`src/rtl/tick_gen_pkg.sv`:
```
// rtl/tick_gen_pkg.sv - shared types and default constants for the tick generator
package tick_gen_pkg;

    // Channel operating mode as captured on a load strobe.
    typedef enum logic {
        PERIODIC = 1'b0,
        ONE_SHOT = 1'b1
    } tick_mode_e;

    // Default divisor/counter width and reset divisor (1 s at 25 MHz).
    localparam int TG_CNT_W       = 26;
    localparam int TG_DEFAULT_DIV = 25000000;

endpackage

```
`src/rtl/tick_channel.sv`:
```
// rtl/tick_channel.sv - one programmable divider channel producing tick/square/active
//
// Ports:
//   clock       system clock, all state on posedge
//   reset       synchronous active-low reset
//   enable      run enable (level); low pauses the channel
//   load        one-cycle strobe capturing divisor_in and mode_in
//   divisor_in  divisor to capture (0 is stored as 1)
//   mode_in     0 = periodic, 1 = one-shot
//   tick        registered one-cycle pulse per period
//   square      registered output toggling on every tick
//   active      channel armed and able to produce a further tick
module tick_channel
    import tick_gen_pkg::*;
#(
    parameter int CNT_W       = TG_CNT_W,
    parameter int DEFAULT_DIV = TG_DEFAULT_DIV
) (
    input  logic             clock,
    input  logic             reset,
    input  logic             enable,
    input  logic             load,
    input  logic [CNT_W-1:0] divisor_in,
    input  logic             mode_in,
    output logic             tick,
    output logic             square,
    output logic             active
);

    // A zero divisor would make the terminal compare wrap, so it is treated as 1.
    localparam logic [CNT_W-1:0] RESET_DIV =
        (DEFAULT_DIV == 0) ? CNT_W'(1) : CNT_W'(DEFAULT_DIV);

    logic [CNT_W-1:0] r_div;
    logic [CNT_W-1:0] r_count;
    tick_mode_e       r_mode;
    logic             r_armed;
    logic             r_tick;
    logic             r_square;

    logic [CNT_W-1:0] w_div_next;
    logic [CNT_W-1:0] w_count_next;
    tick_mode_e       w_mode_next;
    logic             w_armed_next;
    logic             w_tick_next;
    logic             w_square_next;
    logic [CNT_W-1:0] w_load_div;
    logic             w_terminal;

    assign w_load_div = (divisor_in == '0) ? CNT_W'(1) : divisor_in;

    // r_div is never 0, so div-1 cannot underflow and count never passes it.
    assign w_terminal = (r_count == (r_div - CNT_W'(1)));

    always_comb begin
        w_div_next    = r_div;
        w_count_next  = r_count;
        w_mode_next   = r_mode;
        w_armed_next  = r_armed;
        w_square_next = r_square;
        w_tick_next   = 1'b0;

        if (load) begin
            // Load wins over enable: restart the period from a clean state.
            w_div_next    = w_load_div;
            w_mode_next   = tick_mode_e'(mode_in);
            w_count_next  = '0;
            w_armed_next  = 1'b1;
            w_square_next = 1'b0;
        end else if (enable && r_armed) begin
            if (w_terminal) begin
                w_count_next  = '0;
                w_tick_next   = 1'b1;
                w_square_next = ~r_square;
                // One-shot disarms on the edge that emits its only tick.
                if (r_mode == ONE_SHOT) begin
                    w_armed_next = 1'b0;
                end
            end else begin
                w_count_next = r_count + CNT_W'(1);
            end
        end
    end

    always_ff @(posedge clock) begin
        if (!reset) begin
            r_div    <= RESET_DIV;
            r_count  <= '0;
            r_mode   <= PERIODIC;
            r_armed  <= 1'b1;
            r_tick   <= 1'b0;
            r_square <= 1'b0;
        end else begin
            r_div    <= w_div_next;
            r_count  <= w_count_next;
            r_mode   <= w_mode_next;
            r_armed  <= w_armed_next;
            r_tick   <= w_tick_next;
            r_square <= w_square_next;
        end
    end

    assign tick   = r_tick;
    assign square = r_square;
    assign active = r_armed;

endmodule

```
`src/rtl/tick_generator.sv`:
```
// rtl/tick_generator.sv - array of independent programmable tick divider channels
//
// Ports:
//   clock       system clock, all state on posedge
//   reset       synchronous active-low reset
//   enable      per-channel run enable
//   load        per-channel load strobe for divisor_in/mode_in
//   divisor_in  divisor shared by every channel strobed in a cycle
//   mode_in     0 = periodic, 1 = one-shot
//   tick        per-channel one-cycle tick pulse
//   square      per-channel square wave toggling on each tick
//   active      per-channel armed status
module tick_generator
    import tick_gen_pkg::*;
#(
    parameter int NUM_CH      = 4,
    parameter int CNT_W       = TG_CNT_W,
    parameter int DEFAULT_DIV = TG_DEFAULT_DIV
) (
    input  logic              clock,
    input  logic              reset,
    input  logic [NUM_CH-1:0] enable,
    input  logic [NUM_CH-1:0] load,
    input  logic [CNT_W-1:0]  divisor_in,
    input  logic              mode_in,
    output logic [NUM_CH-1:0] tick,
    output logic [NUM_CH-1:0] square,
    output logic [NUM_CH-1:0] active
);

    for (genvar g = 0; g < NUM_CH; g++) begin : g_ch
        tick_channel #(
            .CNT_W       (CNT_W),
            .DEFAULT_DIV (DEFAULT_DIV)
        ) u_ch (
            .clock      (clock),
            .reset      (reset),
            .enable     (enable[g]),
            .load       (load[g]),
            .divisor_in (divisor_in),
            .mode_in    (mode_in),
            .tick       (tick[g]),
            .square     (square[g]),
            .active     (active[g])
        );
    end

endmodule

```
`config.mk`:
```
export PLATFORM = ihp-sg13g2
export DESIGN_NAME = tick_generator
export DESIGN_NICKNAME = d
export VERILOG_FILES = /design/src/rtl/tick_gen_pkg.sv /design/src/rtl/tick_channel.sv /design/src/rtl/tick_generator.sv
export SDC_FILE = /design/constraint.sdc
export NUM_CORES = 1
export LEC_CHECK = 0
export BUFFER_PORTS_ARGS = -buffer_cell sg13g2_buf_4
export CAP_MARGIN = 20
export CORE_ASPECT_RATIO = 0.8
export CORE_MARGIN = 24
export CORE_UTILIZATION = 60
export CTS_CLUSTER_SIZE = 8
export DETAILED_ROUTE_END_ITERATION = 7
export PLACE_DENSITY_LB_ADDON = 0.15
export SLEW_MARGIN = 20
export SYNTH_ARGS = -nofsm -noshare
export SYNTH_HDL_FRONTEND = slang
export SYNTH_SLANG_ARGS = --single-unit
```
`constraint.sdc`:
```
create_clock -name clock -period 4.7 [get_ports clock]
set_input_delay 1.41 -clock clock [delete_from_list [all_inputs] [get_ports clock]]
set_output_delay 1.41 -clock clock [all_outputs]
set_load 0.01 [all_outputs]
```
# Word-level counts from Yosys, hierarchy flattened
# Cells that the tools add are included.
# W data, S select, Z words.
# totals
in_bits	37
ff_bits	224
wordCells	75
out_inout_bits	12
# classes
reduce_logical	21
mux	9
n_bitwise	9
add_sub_neg	8
n_eq_ne	4
# op_table
operator	n
$mux W26	5
$add A26 B1 Y26 const B	4
$eq A26 B26 Y1	4
$sub A26 B1 Y26 const B	4
$logic_not A26 Y1	1
$reduce_and A3 Y1	4
$reduce_or A3 Y1	4
$not A1 Y1	9
$reduce_and A2 Y1	4
$reduce_or A2 Y1	4
$logic_and A1 B1 Y1	4
$mux W1	4

# Longest topological paths before layout
# Gate-level depths: netlist of the first run.
# logic_depth
word_depth	3
depth_mapped	13
depth_no_buf	7

# Cells and area by module
# Synthesis of the first run repeated with hierarchy kept, for this count alone.
# unflattened
hier_cells	1703
hier_area_um2	27582.1
# modules_own_cells
mod	cells_each	seq_area_each_um2	n_inst	area_each_um2
tick_channel (g_ch[0].u_ch ...)	423	2743.4	3	6860.1
tick_channel (g_ch[3].u_ch)	434	2743.4	1	7001.7

# Least setup slack after synthesis of the first run
# OpenSTA, ideal clock, no wires.
# synth_timing
path_kind	in2reg
from	input port enable[0]
to	register g_ch[0].u_ch.r_count[25]
n_path_buf	2
path_slack_ns	1.963
required_time_ns	4.572
t_arrival_ns	2.609
setup_ns	0.128
cell_stages	9
cell_sequence	and4_1 buf_2 nand4_1 nor4_2 and4_1 buf_1 nand4_1 xor2_1 nor3_2
# synth_via
elab_chain_cells	1
# synth_lines
item	line	text
start: declaration	tick_generator.sv:22	input logic [NUM_CH-1:0] enable,
$logic_and A1 B1 Y1	tick_channel.sv:70	end else if (enable && r_armed) begin
end signal: assignment	tick_channel.sv:95	r_count <= w_count_next;
end: declaration	tick_channel.sv:35	logic [CNT_W-1:0] r_count;
# Every way passes these cells.
# A chain may end at the register's enable or synchronous reset.

# Worst setup path in the final report of the first run
# layout_timing
from	register g_ch[2].u_ch.r_div[0]
to	register g_ch[2].u_ch.r_count[0]
# layout_via
elab_chain_cells	3
# layout_lines
item	line	text
start: declaration	tick_channel.sv:34	logic [CNT_W-1:0] r_div;
start signal: assignment	tick_channel.sv:94	r_div <= w_div_next;
$sub A26 B1 Y26	tick_channel.sv:53	assign w_terminal = (r_count == (r_div - CNT_W'(1)));
$eq A26 B26 Y1	tick_channel.sv:53	
$mux W26	tick_channel.sv:71	if (w_terminal) begin
end signal: assignment	tick_channel.sv:95	
end: declaration	tick_channel.sv:35	
# Every way passes these cells.

==> impl_table.tex, run 1 <==
\begin{tabular}{lr}
\hline
Metric & Value \\
\hline
\multicolumn{2}{l}{\textbf{Critical path}} \\
Crit path DAT & 3170 ps \\
CP max stage delay & 570 ps \\
CP Max Fanout & 8 \\
Critical-path cell list & nor4\_1 > and3\_1 > buf\_1 > buf\_1 > nand4\_1 > nand3b\_1 > nand3\_1 > nor4\_2 > buf\_1 > buf\_1 > nor3\_2 \\
Cell repeated most along the worst path & sg13g2\_buf\_1 \\
R2r worst-path depth & 11 \\
Critical path class & reg -> reg \\
Startpoint of the worst register-to-register path & g\_ch[2].u\_ch.r\_div[0] \\
Slowest CP cell & sg13g2\_nor4\_1 \\
Category of the worst setup path capture point & register \\
Startpoint type of the worst setup path & register \\
WP data required & 4880 ps \\
Reg2reg setup slack & 1710 ps \\
FF-to-FF End & g\_ch[2].u\_ch.r\_count[0] \\
\multicolumn{2}{l}{\textbf{STA}} \\
Least-Margin Pin Slew & 654.3 ps \\
Final setup viols & 0 \\
Tmin final & 2991 ps \\
Max-slew violation total from the final report & 0 \\
Setup clock skew after layout & 6.800 ps \\
Unrepaired setup endpoints after global routing & no \\
Total Negative Setup Slacks & 0 ps \\
Headroom to the max-slew limit & 73.91\% \\
Maximum clock frequency & 334.4 MHz \\
Period Utilization, post-route & 63.63\% \\
Final hold viol count & 0 \\
Number of max-fanout violations in the final report & 0 \\
\multicolumn{2}{l}{\textbf{Final layout}} \\
Leading cell types in the layout, fill and taps excluded & sg13g2\_dfrbpq\_1 (224), sg13g2\_tiehi (224), sg13g2\_nand2\_1 (119) \\
Antenna fix cells & 0 \\
Utilization after layout & 65.55\% \\
Share of layout cells above drive strength 1 & 7.709\% \\
NumNets Final & 1894 \\
Filler-free cell count of the finished design & 1855 \\
Layout overhead on the synthesized area & 6.164\% \\
FF+latch area & 0.01097 mm² \\
Filler cells & 2168 \\
Area of the multi-input gates & 0.01338 mm² \\
\multicolumn{2}{l}{\textbf{Power and ir drop}} \\
Pwr/cell area & 153.2 mW/mm² \\
VDD IR max & 4.733 mV \\
Pleak & 1100 nW \\
\multicolumn{2}{l}{\textbf{Route}} \\
Drt via density & 6.014 \\
Number of optimization iterations in the first detailed-route pass & 5 \\
Drt total wl & 46400 µm \\
Vias post-DR & 11160 \\
Metal3 routed WL & 21500 µm \\
Routed len/inst & 25.01 µm \\
DRC Markers & 0 \\
Routed Metal2 length & 23900 µm \\
DRC marker count from the first detailed-route iteration & 510 \\
Number of nets with antenna violations after routing & 0 \\
Routed wire length on Metal4 & 979 µm \\
\multicolumn{2}{l}{\textbf{Logic synthesis}} \\
Post-synthesis instance total & 1754 \\
Post-Synthesis Cell Area & 0.02723 mm² \\
Post-synthesis area per instance & 15.52 µm² \\
Synth warnings & 1 \\
Yosys cell types & 35 \\
Sequential cell area fraction in the yosys report & 40.30\% \\
Number of storage elements in the synthesis netlist & 224 \\
\multicolumn{2}{l}{\textbf{CTS}} \\
Max H-tree Level & 2 \\
CTS tree & done \\
Skew-Pair Late Insertion Delay & 300 ps \\
Number of setup buffers added after CTS & 0 \\
Number of buffers inserted during clock tree synthesis & 33 \\
Number of sinks on the clock net & 224 \\
CTS max path bufs & 3 \\
CTS-repair resized insts & 0 \\
Clk root buf & sg13g2\_buf\_8 \\
CTS Hold Buffers Added & 0 \\
Clock transition time at the flip-flop clock pins of the worst setup and hold paths & 30 ps \\
\multicolumn{2}{l}{\textbf{Min path}} \\
End of the worst hold path & g\_ch[3].u\_ch.r\_div[24] \\
Worst Hold Launch & g\_ch[3].u\_ch.r\_div[24] \\
Worst Hold Class & reg -> reg \\
Cells on Worst Hold Path & 2 \\
\multicolumn{2}{l}{\textbf{Floorplan}} \\
Area enclosed by the die boundary & 0.06826 mm² \\
Cell row count & 49 \\
Boundary Pins & 49 \\
Width of the die & 286.2 µm \\
Tap cells & 0 \\
Initial core utilization & 61.75\% \\
Die Y & 238.5 µm \\
Placeable core region & 0.04410 mm² \\
\multicolumn{2}{l}{\textbf{Flow run}} \\
Number of max-capacitance violations reported & 0 \\
\multicolumn{2}{l}{\textbf{Place}} \\
Post-detailed-placement half-perimeter wirelength & 36010 µm \\
Inst Count DP & 1822 \\
RD Place Congestion & 0.4543 \\
Count of buffers from port buffering & 48 \\
\multicolumn{2}{l}{\textbf{Global route}} \\
Number of antenna violations at the first check in global routing & 0 \\
Global-route congestion overflow total & 0 \\
Largest net degree at the start of global routing & 9 \\
Via count of the first global-routing pass & 11320 \\
Overall Global Routing Usage & 8.816\% \\
First-pass GRT wire length & 73700 µm \\
\multicolumn{2}{l}{\textbf{Run status}} \\
Result of the run & finished clean \\
\hline
\end{tabular}
cell usage after synthesis:
cell	n	area (µm²)
sg13g2_a21o_1	7	88.91
sg13g2_a21oi_1	17	154.2
sg13g2_a221oi_1	18	261.3
sg13g2_a22oi_1	8	86.79
sg13g2_and2_1	88	798.3
sg13g2_and3_1	10	127.0
sg13g2_and4_1	21	304.8
sg13g2_and4_2	1	16.33
sg13g2_buf_1	220	1597
sg13g2_buf_16	5	226.8
sg13g2_buf_2	33	299.4
sg13g2_buf_4	10	145.2
sg13g2_buf_8	14	330.2
sg13g2_dfrbpq_1	224	10970
sg13g2_inv_1	50	272.2
sg13g2_mux2_1	74	1343
sg13g2_nand2_1	119	863.7
sg13g2_nand2b_1	71	644.1
sg13g2_nand3_1	103	934.4
sg13g2_nand3b_1	20	254.0
sg13g2_nand4_1	65	707.6
sg13g2_nor2_1	71	515.3
sg13g2_nor2b_1	41	372.0
sg13g2_nor2b_2	2	25.40
sg13g2_nor3_1	108	979.8
sg13g2_nor3_2	43	702.2
sg13g2_nor4_1	33	359.3
sg13g2_nor4_2	16	348.4
sg13g2_o21ai_1	35	317.5
sg13g2_or2_1	16	145.2
sg13g2_or3_1	11	139.7
sg13g2_or4_1	14	203.2
sg13g2_tiehi	1	7.258
sg13g2_xnor2_1	91	1321
sg13g2_xor2_1	94	1364
critical path: cells and delay by family (launching register included):
family                 cells  cell delay (ps)
AND/OR/NAND/NOR            7             1680
flip-flops                 1              230
buffers and inverters      4              970
cell families after synthesis:
group                     after synthesis  share of synthesized area [%]
AOI/OAI and AO/OA                      85                          3.337
xor gates and xnor gates              185                          9.862
buffers and inverters                 332                          10.54
DFF                                   224                          40.30
muxes                                  74                          4.931
other                                   1                        0.02665
and+or+nand+nor                       853                          31.00
final cells by class:
class	count	area share (%)
Sequential cell	224	37.96
Clock buffer	33	4.802
Tie cell	224	5.624
Inverter	50	0.9415
Multi-Input combinational cell	1197	46.28
Timing Repair Buffer	127	4.394
power breakdown:
part	switching, mW	internal, mW
sequential	0.0521	2.61
combinational	0.161	0.132
clock	0.535	0.938
total	0.747	3.68
worst max-delay path by stage:
| stage | startpoint | endpoint | slack (ps) | depth (start not counted) |
|---|---|---|---|---|
| after global routing | g_ch[2].u_ch.r_div[0] | g_ch[2].u_ch.r_count[6] | 1500 | 11 |
| after global placement | enable[2] | g_ch[2].u_ch.r_count[4] | 1460 | 9 |
| after floorplan | enable[0] | g_ch[0].u_ch.r_count[25] | 1960 | 9 |
| after detailed placement | enable[2] | g_ch[2].u_ch.r_count[0] | 1430 | 9 |
| final | g_ch[2].u_ch.r_div[0] | g_ch[2].u_ch.r_count[0] | 1710 | 11 |
| after CTS | g_ch[2].u_ch.r_div[0] | g_ch[2].u_ch.r_count[6] | 1740 | 11 |
flip-flops by register name, indices dropped and copies added, names as in the netlist:
signal,flops
g_ch.u_ch.active,4
g_ch.u_ch.r_count,104
g_ch.u_ch.r_div,104
g_ch.u_ch.r_mode,4
g_ch.u_ch.square,4
g_ch.u_ch.tick,4
stage by stage:
stage	hold WS (ps)	total power, mW	instance area (µm²)	setup slack, ps
after floorplan	296.3	2.910	28850	1963
after global placement	330.9	2.958	27520	1459
after detailed placement	327.1	2.969	27520	1430
after CTS	344.8	4.437	28910	1736
after global routing	358.0	4.547	28910	1505
final	340.7	4.429	28910	1709
metal layers:
metal / track usage, % / share of wire, % / vias to the layer above
Metal1: - / - / 5974
Metal2: 20.57 / 52 / 4977
Metal3: 15.11 / 46 / 199
Metal4: 0.07426 / 2.1 / 6
Metal5: 0 / 0.050 / -
Power figures use the tool's default switching activity.
==> run 2: changes to the inputs <==
- clock period: 4.7 -> 2.96 ns (I/O delays scaled with it)
==> impl_table.tex, run 2 (synthesized netlist as in run 1, its figures left out) <==
\begin{tabular}{lr}
\hline
Metric & Value \\
\hline
\multicolumn{2}{l}{\textbf{Run status}} \\
Result of the run & finished clean \\
\multicolumn{2}{l}{\textbf{Route}} \\
DRC Markers & 0 (unchanged) \\
Drt total wl & 45460 µm (-2.0\%) \\
Routed Metal2 length & 22880 µm (-4.3\%) \\
Routed len/inst & 24.48 µm (-2.1\%) \\
Metal3 routed WL & 21290 µm (-0.96\%) \\
DRC marker count from the first detailed-route iteration & 516 (+1.2\%) \\
Number of nets with antenna violations after routing & 0 (unchanged) \\
Drt via density & 5.891 (-2.0\%) \\
Routed wire length on Metal4 & 1279 µm (+31\%) \\
Vias post-DR & 10940 (-1.9\%) \\
Number of optimization iterations in the first detailed-route pass & 4 (-1) \\
\multicolumn{2}{l}{\textbf{Global route}} \\
Largest net degree at the start of global routing & 9 (unchanged) \\
First-pass GRT wire length & 72120 µm (-2.1\%) \\
Via count of the first global-routing pass & 11240 (-0.69\%) \\
Global-route congestion overflow total & 0 (unchanged) \\
Overall Global Routing Usage & 8.629\% (-0.19 points) \\
Number of antenna violations at the first check in global routing & 0 (unchanged) \\
\multicolumn{2}{l}{\textbf{Floorplan}} \\
Area enclosed by the die boundary & 0.06826 mm² (unchanged) \\
Width of the die & 286.2 µm (unchanged) \\
Boundary Pins & 49 (unchanged) \\
Die Y & 238.5 µm (unchanged) \\
Initial core utilization & 61.75\% (unchanged) \\
Tap cells & 0 (unchanged) \\
Cell row count & 49 (unchanged) \\
Placeable core region & 0.04410 mm² (unchanged) \\
\multicolumn{2}{l}{\textbf{Final layout}} \\
Layout overhead on the synthesized area & 6.250\% (about the same) \\
Share of layout cells above drive strength 1 & 7.808\% (+0.099 points) \\
Leading cell types in the layout, fill and taps excluded & sg13g2\_dfrbpq\_1 (224), sg13g2\_tiehi (224), sg13g2\_nand2\_1 (119) \\
NumNets Final & 1896 (+0.11\%) \\
Antenna fix cells & 0 (unchanged) \\
Registers with the most flip-flops & g\_ch.u\_ch.r\_count x104, g\_ch.u\_ch.r\_div x104 \\
\multicolumn{2}{l}{\textbf{Place}} \\
Worst setup timing slack at the placement stage & 477.1 ps (-953.0 ps) \\
Post-detailed-placement half-perimeter wirelength & 35480 µm (-1.5\%) \\
RD Place Congestion & 0.4509 (-0.75\%) \\
Count of buffers from port buffering & 48 (unchanged) \\
\multicolumn{2}{l}{\textbf{Critical path}} \\
CP Max Fanout & 8 (unchanged) \\
Sum of buffers and inverters on the critical path & 3 (-1) \\
Critical path class & reg -> reg \\
Cell repeated most along the worst path & sg13g2\_buf\_1 \\
Critical-path cell list & nor4\_2 > and3\_1 > buf\_1 > buf\_1 > nand4\_1 > nand3b\_1 > nand3\_1 > nor4\_2 > buf\_1 > nor3\_2 \\
Stages on the worst setup path & 10 (-1) \\
Worst setup path end & g\_ch[2].u\_ch.r\_count[5] \\
Start point of the critical path & g\_ch[2].u\_ch.r\_div[4] \\
Slowest CP cell & sg13g2\_nor4\_2 \\
Category of the worst setup path capture point & register \\
R2r worst-path depth & 10 (-1) \\
Startpoint of the worst register-to-register path & g\_ch[2].u\_ch.r\_div[4] \\
Reg2reg setup slack & 600 ps (-1110 ps) \\
Crit path DAT & 2530 ps (-640 ps) \\
WP data required & 3130 ps (-1750 ps) \\
Startpoint type of the worst setup path & register \\
FF-to-FF End & g\_ch[2].u\_ch.r\_count[5] \\
CP max stage delay & 370 ps (-200 ps) \\
Top cell family by delay on the critical path & simple AND/OR/NAND/NOR gates \\
\multicolumn{2}{l}{\textbf{CTS}} \\
Number of buffers inserted during clock tree synthesis & 33 (unchanged) \\
Clock transition time at the flip-flop clock pins of the worst setup and hold paths & 30 ps (about the same) \\
Number of setup buffers added after CTS & 0 (unchanged) \\
CTS Hold Buffers Added & 0 (unchanged) \\
Skew-Pair Late Insertion Delay & 310 ps (about the same) \\
CTS max path bufs & 3 (unchanged) \\
Number of sinks on the clock net & 224 (unchanged) \\
CTS tree & done \\
CTS-repair resized insts & 0 (unchanged) \\
Max H-tree Level & 2 (unchanged) \\
Clk root buf & sg13g2\_buf\_8 \\
\multicolumn{2}{l}{\textbf{Power and ir drop}} \\
Pwr/cell area & 243.4 mW/mm² (+59\%) \\
VDD IR max & 5.528 mV (+17\%) \\
Pleak & 1094 nW (-0.60\%) \\
\multicolumn{2}{l}{\textbf{STA}} \\
Headroom to the max-slew limit & 77.38\% (+3.5 points) \\
Hold slack final & 332.6 ps (-8.137 ps) \\
Unrepaired setup endpoints after global routing & no \\
Least-Margin Pin Slew & 567.3 ps (-87.02 ps) \\
Setup clock skew after layout & 11.22 ps (+4.416 ps) \\
Max-slew violation total from the final report & 0 (unchanged) \\
Final worst-path setup slack & 602.7 ps (-1107 ps) \\
Maximum clock frequency & 424.2 MHz (+27\%) \\
Number of max-fanout violations in the final report & 0 (unchanged) \\
Final hold viol count & 0 (unchanged) \\
Total Negative Setup Slacks & 0 ps (unchanged) \\
Period Utilization, post-route & 79.64\% (+16 points) \\
Tmin final & 2357 ps (-633.2 ps) \\
Final setup viols & 0 (unchanged) \\
\multicolumn{2}{l}{\textbf{Min path}} \\
Worst Hold Class & reg -> reg \\
\multicolumn{2}{l}{\textbf{Flow run}} \\
Number of max-capacitance violations reported & 0 (unchanged) \\
\hline
\end{tabular}
==> run 2: cell count changes in the layout (fill, tap and decap cells not counted), sizes merged <==
cell  delta
buf      +2
==> run 2: stage by stage <==
step	util, %	std cells	total power [mW]	instance area [µm²]
5_1_grt	65.61	1857	7.234	28930
2_1_floorplan	-	1977	4.620	28850
3_3_place_gp	62.46	1824	4.699	27540
3_5_place_dp	62.46	1824	4.715	27540
4_1_cts	65.61	1857	7.059	28930
6_report	65.61	1857	7.041	28930
==> run 2: cell type report <==
| cell class | count | area, µm² |
|---|---|---|
| fillers | 2189 | 15170 |
| inverters | 50 | 272.2 |
| multi-input cells | 1197 | 13380 |
| flip-flops and latches | 224 | 10970 |
| tie cells | 224 | 1626 |
| clock buffers | 33 | 1388 |
| repair buffers | 129 | 1294 |
==> run 2: power breakdown <==
group | total (mW) | switching, mW | internal (mW)
Combinational | 0.463 | 0.253 | 0.209
Clock | 2.35 | 0.858 | 1.49
Sequential | 4.23 | 0.0829 | 4.15
Total | 7.04 | 1.19 | 5.85
==> run 2: worst reg2reg max path: stages (launching register included) <==
cell and delay, ps:
sg13g2_dfrbpq_1 230, sg13g2_nor4_2 290, sg13g2_and3_1 200, sg13g2_buf_1 180, sg13g2_buf_1 190, sg13g2_nand4_1 130
sg13g2_nand3b_1 100, sg13g2_nand3_1 120, sg13g2_nor4_2 370, sg13g2_buf_1 320, sg13g2_nor3_2 90
==> run 2: per-layer routing <==
metal	vias up	track usage, %	part of all wire (%)
Metal1	5975	-	-
Metal2	4779	19.47	50
Metal3	184	15.09	47
Metal4	2	0.3589	2.8
Metal5	-	0	0.013
==> run 2: worst min path at each step <==
stage                             endpoint                    from  slack (ps)  cells after the start
global placement       g_ch[1].u_ch.active     g_ch[1].u_ch.active         330                      2
floorplan              g_ch[1].u_ch.active     g_ch[1].u_ch.active         300                      2
finish              g_ch[2].u_ch.r_div[24]  g_ch[2].u_ch.r_div[24]         330                      2
global route        g_ch[2].u_ch.r_div[24]  g_ch[2].u_ch.r_div[24]         350                      2
CTS                 g_ch[2].u_ch.r_div[24]  g_ch[2].u_ch.r_div[24]         330                      2
detailed placement  g_ch[2].u_ch.r_div[24]  g_ch[2].u_ch.r_div[24]         320                      2
==> run 3: changes to the inputs <==
- CORE_UTILIZATION: 60 -> 57
- clock period: 2.96 -> 2.1 ns (I/O delays scaled with it)
==> impl_table.tex, run 3 (synthesized netlist as in run 1, its figures left out) <==
\begin{tabular}{lr}
\hline
Metric & Value \\
\hline
\multicolumn{2}{l}{\textbf{Run status}} \\
Result of the run & finished clean \\
\multicolumn{2}{l}{\textbf{STA}} \\
Total Negative Setup Slacks & 0 ps (unchanged) \\
Setup clock skew after layout & 11.11 ps (-0.1068 ps) \\
Final hold viol count & 0 (unchanged) \\
Number of max-fanout violations in the final report & 0 (unchanged) \\
Least-Margin Pin Slew & 349.7 ps (-217.5 ps) \\
Headroom to the max-slew limit & 86.05\% (+8.7 points) \\
Final worst-path setup slack & 152.0 ps (-450.7 ps) \\
Final setup viols & 0 (unchanged) \\
Max-slew violation total from the final report & 0 (unchanged) \\
Hold slack final & 332.3 ps (-0.3120 ps) \\
Period Utilization, post-route & 92.76\% (+13 points) \\
Maximum clock frequency & 513.4 MHz (+21\%) \\
Tmin final & 1948 ps (-409.3 ps) \\
\multicolumn{2}{l}{\textbf{Route}} \\
DRC marker count from the first detailed-route iteration & 561 (+8.7\%) \\
DRC Markers & 0 (unchanged) \\
Drt via density & 5.937 (+0.77\%) \\
Routed len/inst & 25.10 µm (+2.5\%) \\
Drt total wl & 47690 µm (+4.9\%) \\
Number of nets with antenna violations after routing & 0 (unchanged) \\
Vias post-DR & 11280 (+3.1\%) \\
Number of optimization iterations in the first detailed-route pass & 4 (unchanged) \\
\multicolumn{2}{l}{\textbf{Min path}} \\
Worst Hold Class & reg -> reg \\
Worst Hold Launch & g\_ch[1].u\_ch.active \\
\multicolumn{2}{l}{\textbf{Floorplan}} \\
Width of the die & 292.4 µm (+2.2\%) \\
Boundary Pins & 49 (unchanged) \\
Cell row count & 51 (+4.1\%) \\
Placeable core region & 0.04710 mm² (+6.8\%) \\
Tap cells & 0 (unchanged) \\
Die Y & 243.5 µm (+2.1\%) \\
Area enclosed by the die boundary & 0.07119 mm² (+4.3\%) \\
Initial core utilization & 57.81\% (-3.9 points) \\
\multicolumn{2}{l}{\textbf{CTS}} \\
CTS max path bufs & 3 (unchanged) \\
CTS Hold Buffers Added & 0 (unchanged) \\
Number of buffers inserted during clock tree synthesis & 33 (unchanged) \\
Clk root buf & sg13g2\_buf\_8 \\
CTS tree & done \\
Number of sinks on the clock net & 224 (unchanged) \\
Max H-tree Level & 2 (unchanged) \\
Clock transition time at the flip-flop clock pins of the worst setup and hold paths & 30 ps (about the same) \\
Skew-Pair Late Insertion Delay & 310 ps (about the same) \\
\multicolumn{2}{l}{\textbf{Critical path}} \\
Crit path DAT & 2130 ps (-400 ps) \\
CP Max Fanout & 8 (unchanged) \\
WP data required & 2280 ps (-850 ps) \\
Top cell family by delay on the critical path & simple AND/OR/NAND/NOR gates \\
Startpoint type of the worst setup path & register \\
Category of the worst setup path capture point & register \\
Sum of buffers and inverters on the critical path & 1 (-2) \\
Reg2reg setup slack & 150 ps (-450 ps) \\
Slowest CP cell & sg13g2\_and4\_2 \\
Critical path class & reg -> reg \\
Startpoint of the worst register-to-register path & g\_ch[0].u\_ch.r\_div[6] \\
CP max stage delay & 300 ps (-70 ps) \\
Critical-path cell list & nor4\_2 > and4\_1 > nand4\_1 > mux2\_1 > a22oi\_1 > and4\_2 > buf\_2 > nor3\_2 \\
Start point of the critical path & g\_ch[0].u\_ch.r\_div[6] \\
\multicolumn{2}{l}{\textbf{Final layout}} \\
Final Instance Area & 0.02936 mm² (+1.5\%) \\
NumNets Final & 1939 (+2.3\%) \\
Share of layout cells above drive strength 1 & 8.737\% (+0.93 points) \\
Leading cell types in the layout, fill and taps excluded & sg13g2\_dfrbpq\_1 (224), sg13g2\_tiehi (224), sg13g2\_nand2\_1 (119) \\
Filler-free cell count of the finished design & 1900 (+2.3\%) \\
FF+latch area & 0.01097 mm² (unchanged) \\
Antenna fix cells & 0 (unchanged) \\
Area of the multi-input gates & 0.01340 mm² (+0.19\%) \\
Registers with the most flip-flops & g\_ch.u\_ch.r\_count x104, g\_ch.u\_ch.r\_div x104 \\
Layout overhead on the synthesized area & 7.823\% \\
Utilization after layout & 62.33\% (-3.3 points) \\
Filler cells & 2418 (+10\%) \\
\multicolumn{2}{l}{\textbf{Global route}} \\
Via count of the first global-routing pass & 11480 (+2.1\%) \\
Global-route congestion overflow total & 0 (unchanged) \\
Largest net degree at the start of global routing & 9 (unchanged) \\
First-pass GRT wire length & 75120 µm (+4.2\%) \\
Number of antenna violations at the first check in global routing & 0 (unchanged) \\
Overall Global Routing Usage & 8.764\% (+0.14 points) \\
\multicolumn{2}{l}{\textbf{Place}} \\
Worst setup timing slack at the placement stage & 19.05 ps (-458.0 ps) \\
Count of buffers from port buffering & 48 (unchanged) \\
RD Place Congestion & 0.4680 (+3.8\%) \\
Post-detailed-placement half-perimeter wirelength & 37110 µm (+4.6\%) \\
Inst Count DP & 1862 (+2.1\%) \\
Placement-stage cell area & 0.02790 mm² (+1.3\%) \\
\multicolumn{2}{l}{\textbf{Power and ir drop}} \\
Pleak & 1257 nW (+15\%) \\
VDD IR max & 7.371 mV (+33\%) \\
Pwr/cell area & 338.6 mW/mm² (+39\%) \\
Power, Total & 9.940 mW (+41\%) \\
\multicolumn{2}{l}{\textbf{Flow run}} \\
Number of max-capacitance violations reported & 0 (unchanged) \\
\hline
\end{tabular}
run 3: changes by cell type in the layout (fill, tap and decap cells not counted), sizes merged:
cell / change
buf: +43
run 3: worst paths after layout:
path	endpoint	cells past startpoint
hold / removal	g_ch[1].u_ch.active	2
setup reg to reg	g_ch[0].u_ch.r_count[16]	8
hold reg to reg	g_ch[1].u_ch.active	2
setup / recovery	g_ch[0].u_ch.r_count[16]	8
run 3: report_power, final:
group          internal [mW]  switching (mW)
clock network           2.10            1.20
logic                  0.308           0.379
registers               5.84           0.108
total                   8.25            1.69
run 3: per-layer routing:
layer	track usage (%)	wire (µm)	share of wire [%]	up-vias
Metal1	-	-	-	6073
Metal2	20.90	24300	51	4949
Metal3	14.65	21750	46	256
Metal4	0.1777	1628	3.4	2
Metal5	0	12	0.025	-
run 3: worst min-delay path: stages (launching register included):
cell and delay, ps:
sg13g2_dfrbpq_1 200, sg13g2_nor2_1 70, sg13g2_a21oi_1 30
run 3: what timing repair did:
item,CTS,global route
setup endpoints to repair,0,70
setup buffers,0,5
gates resized for setup,0,5
run 3: final cells by class:
cell class | count | area share [%]
Inverter | 50 | 0.9270
Sequential cell | 224 | 37.38
Clock buffer | 33 | 4.728
Multi-Input combinational cell | 1197 | 45.65
Tie cell | 224 | 5.537
Timing Repair Buffer | 172 | 5.778
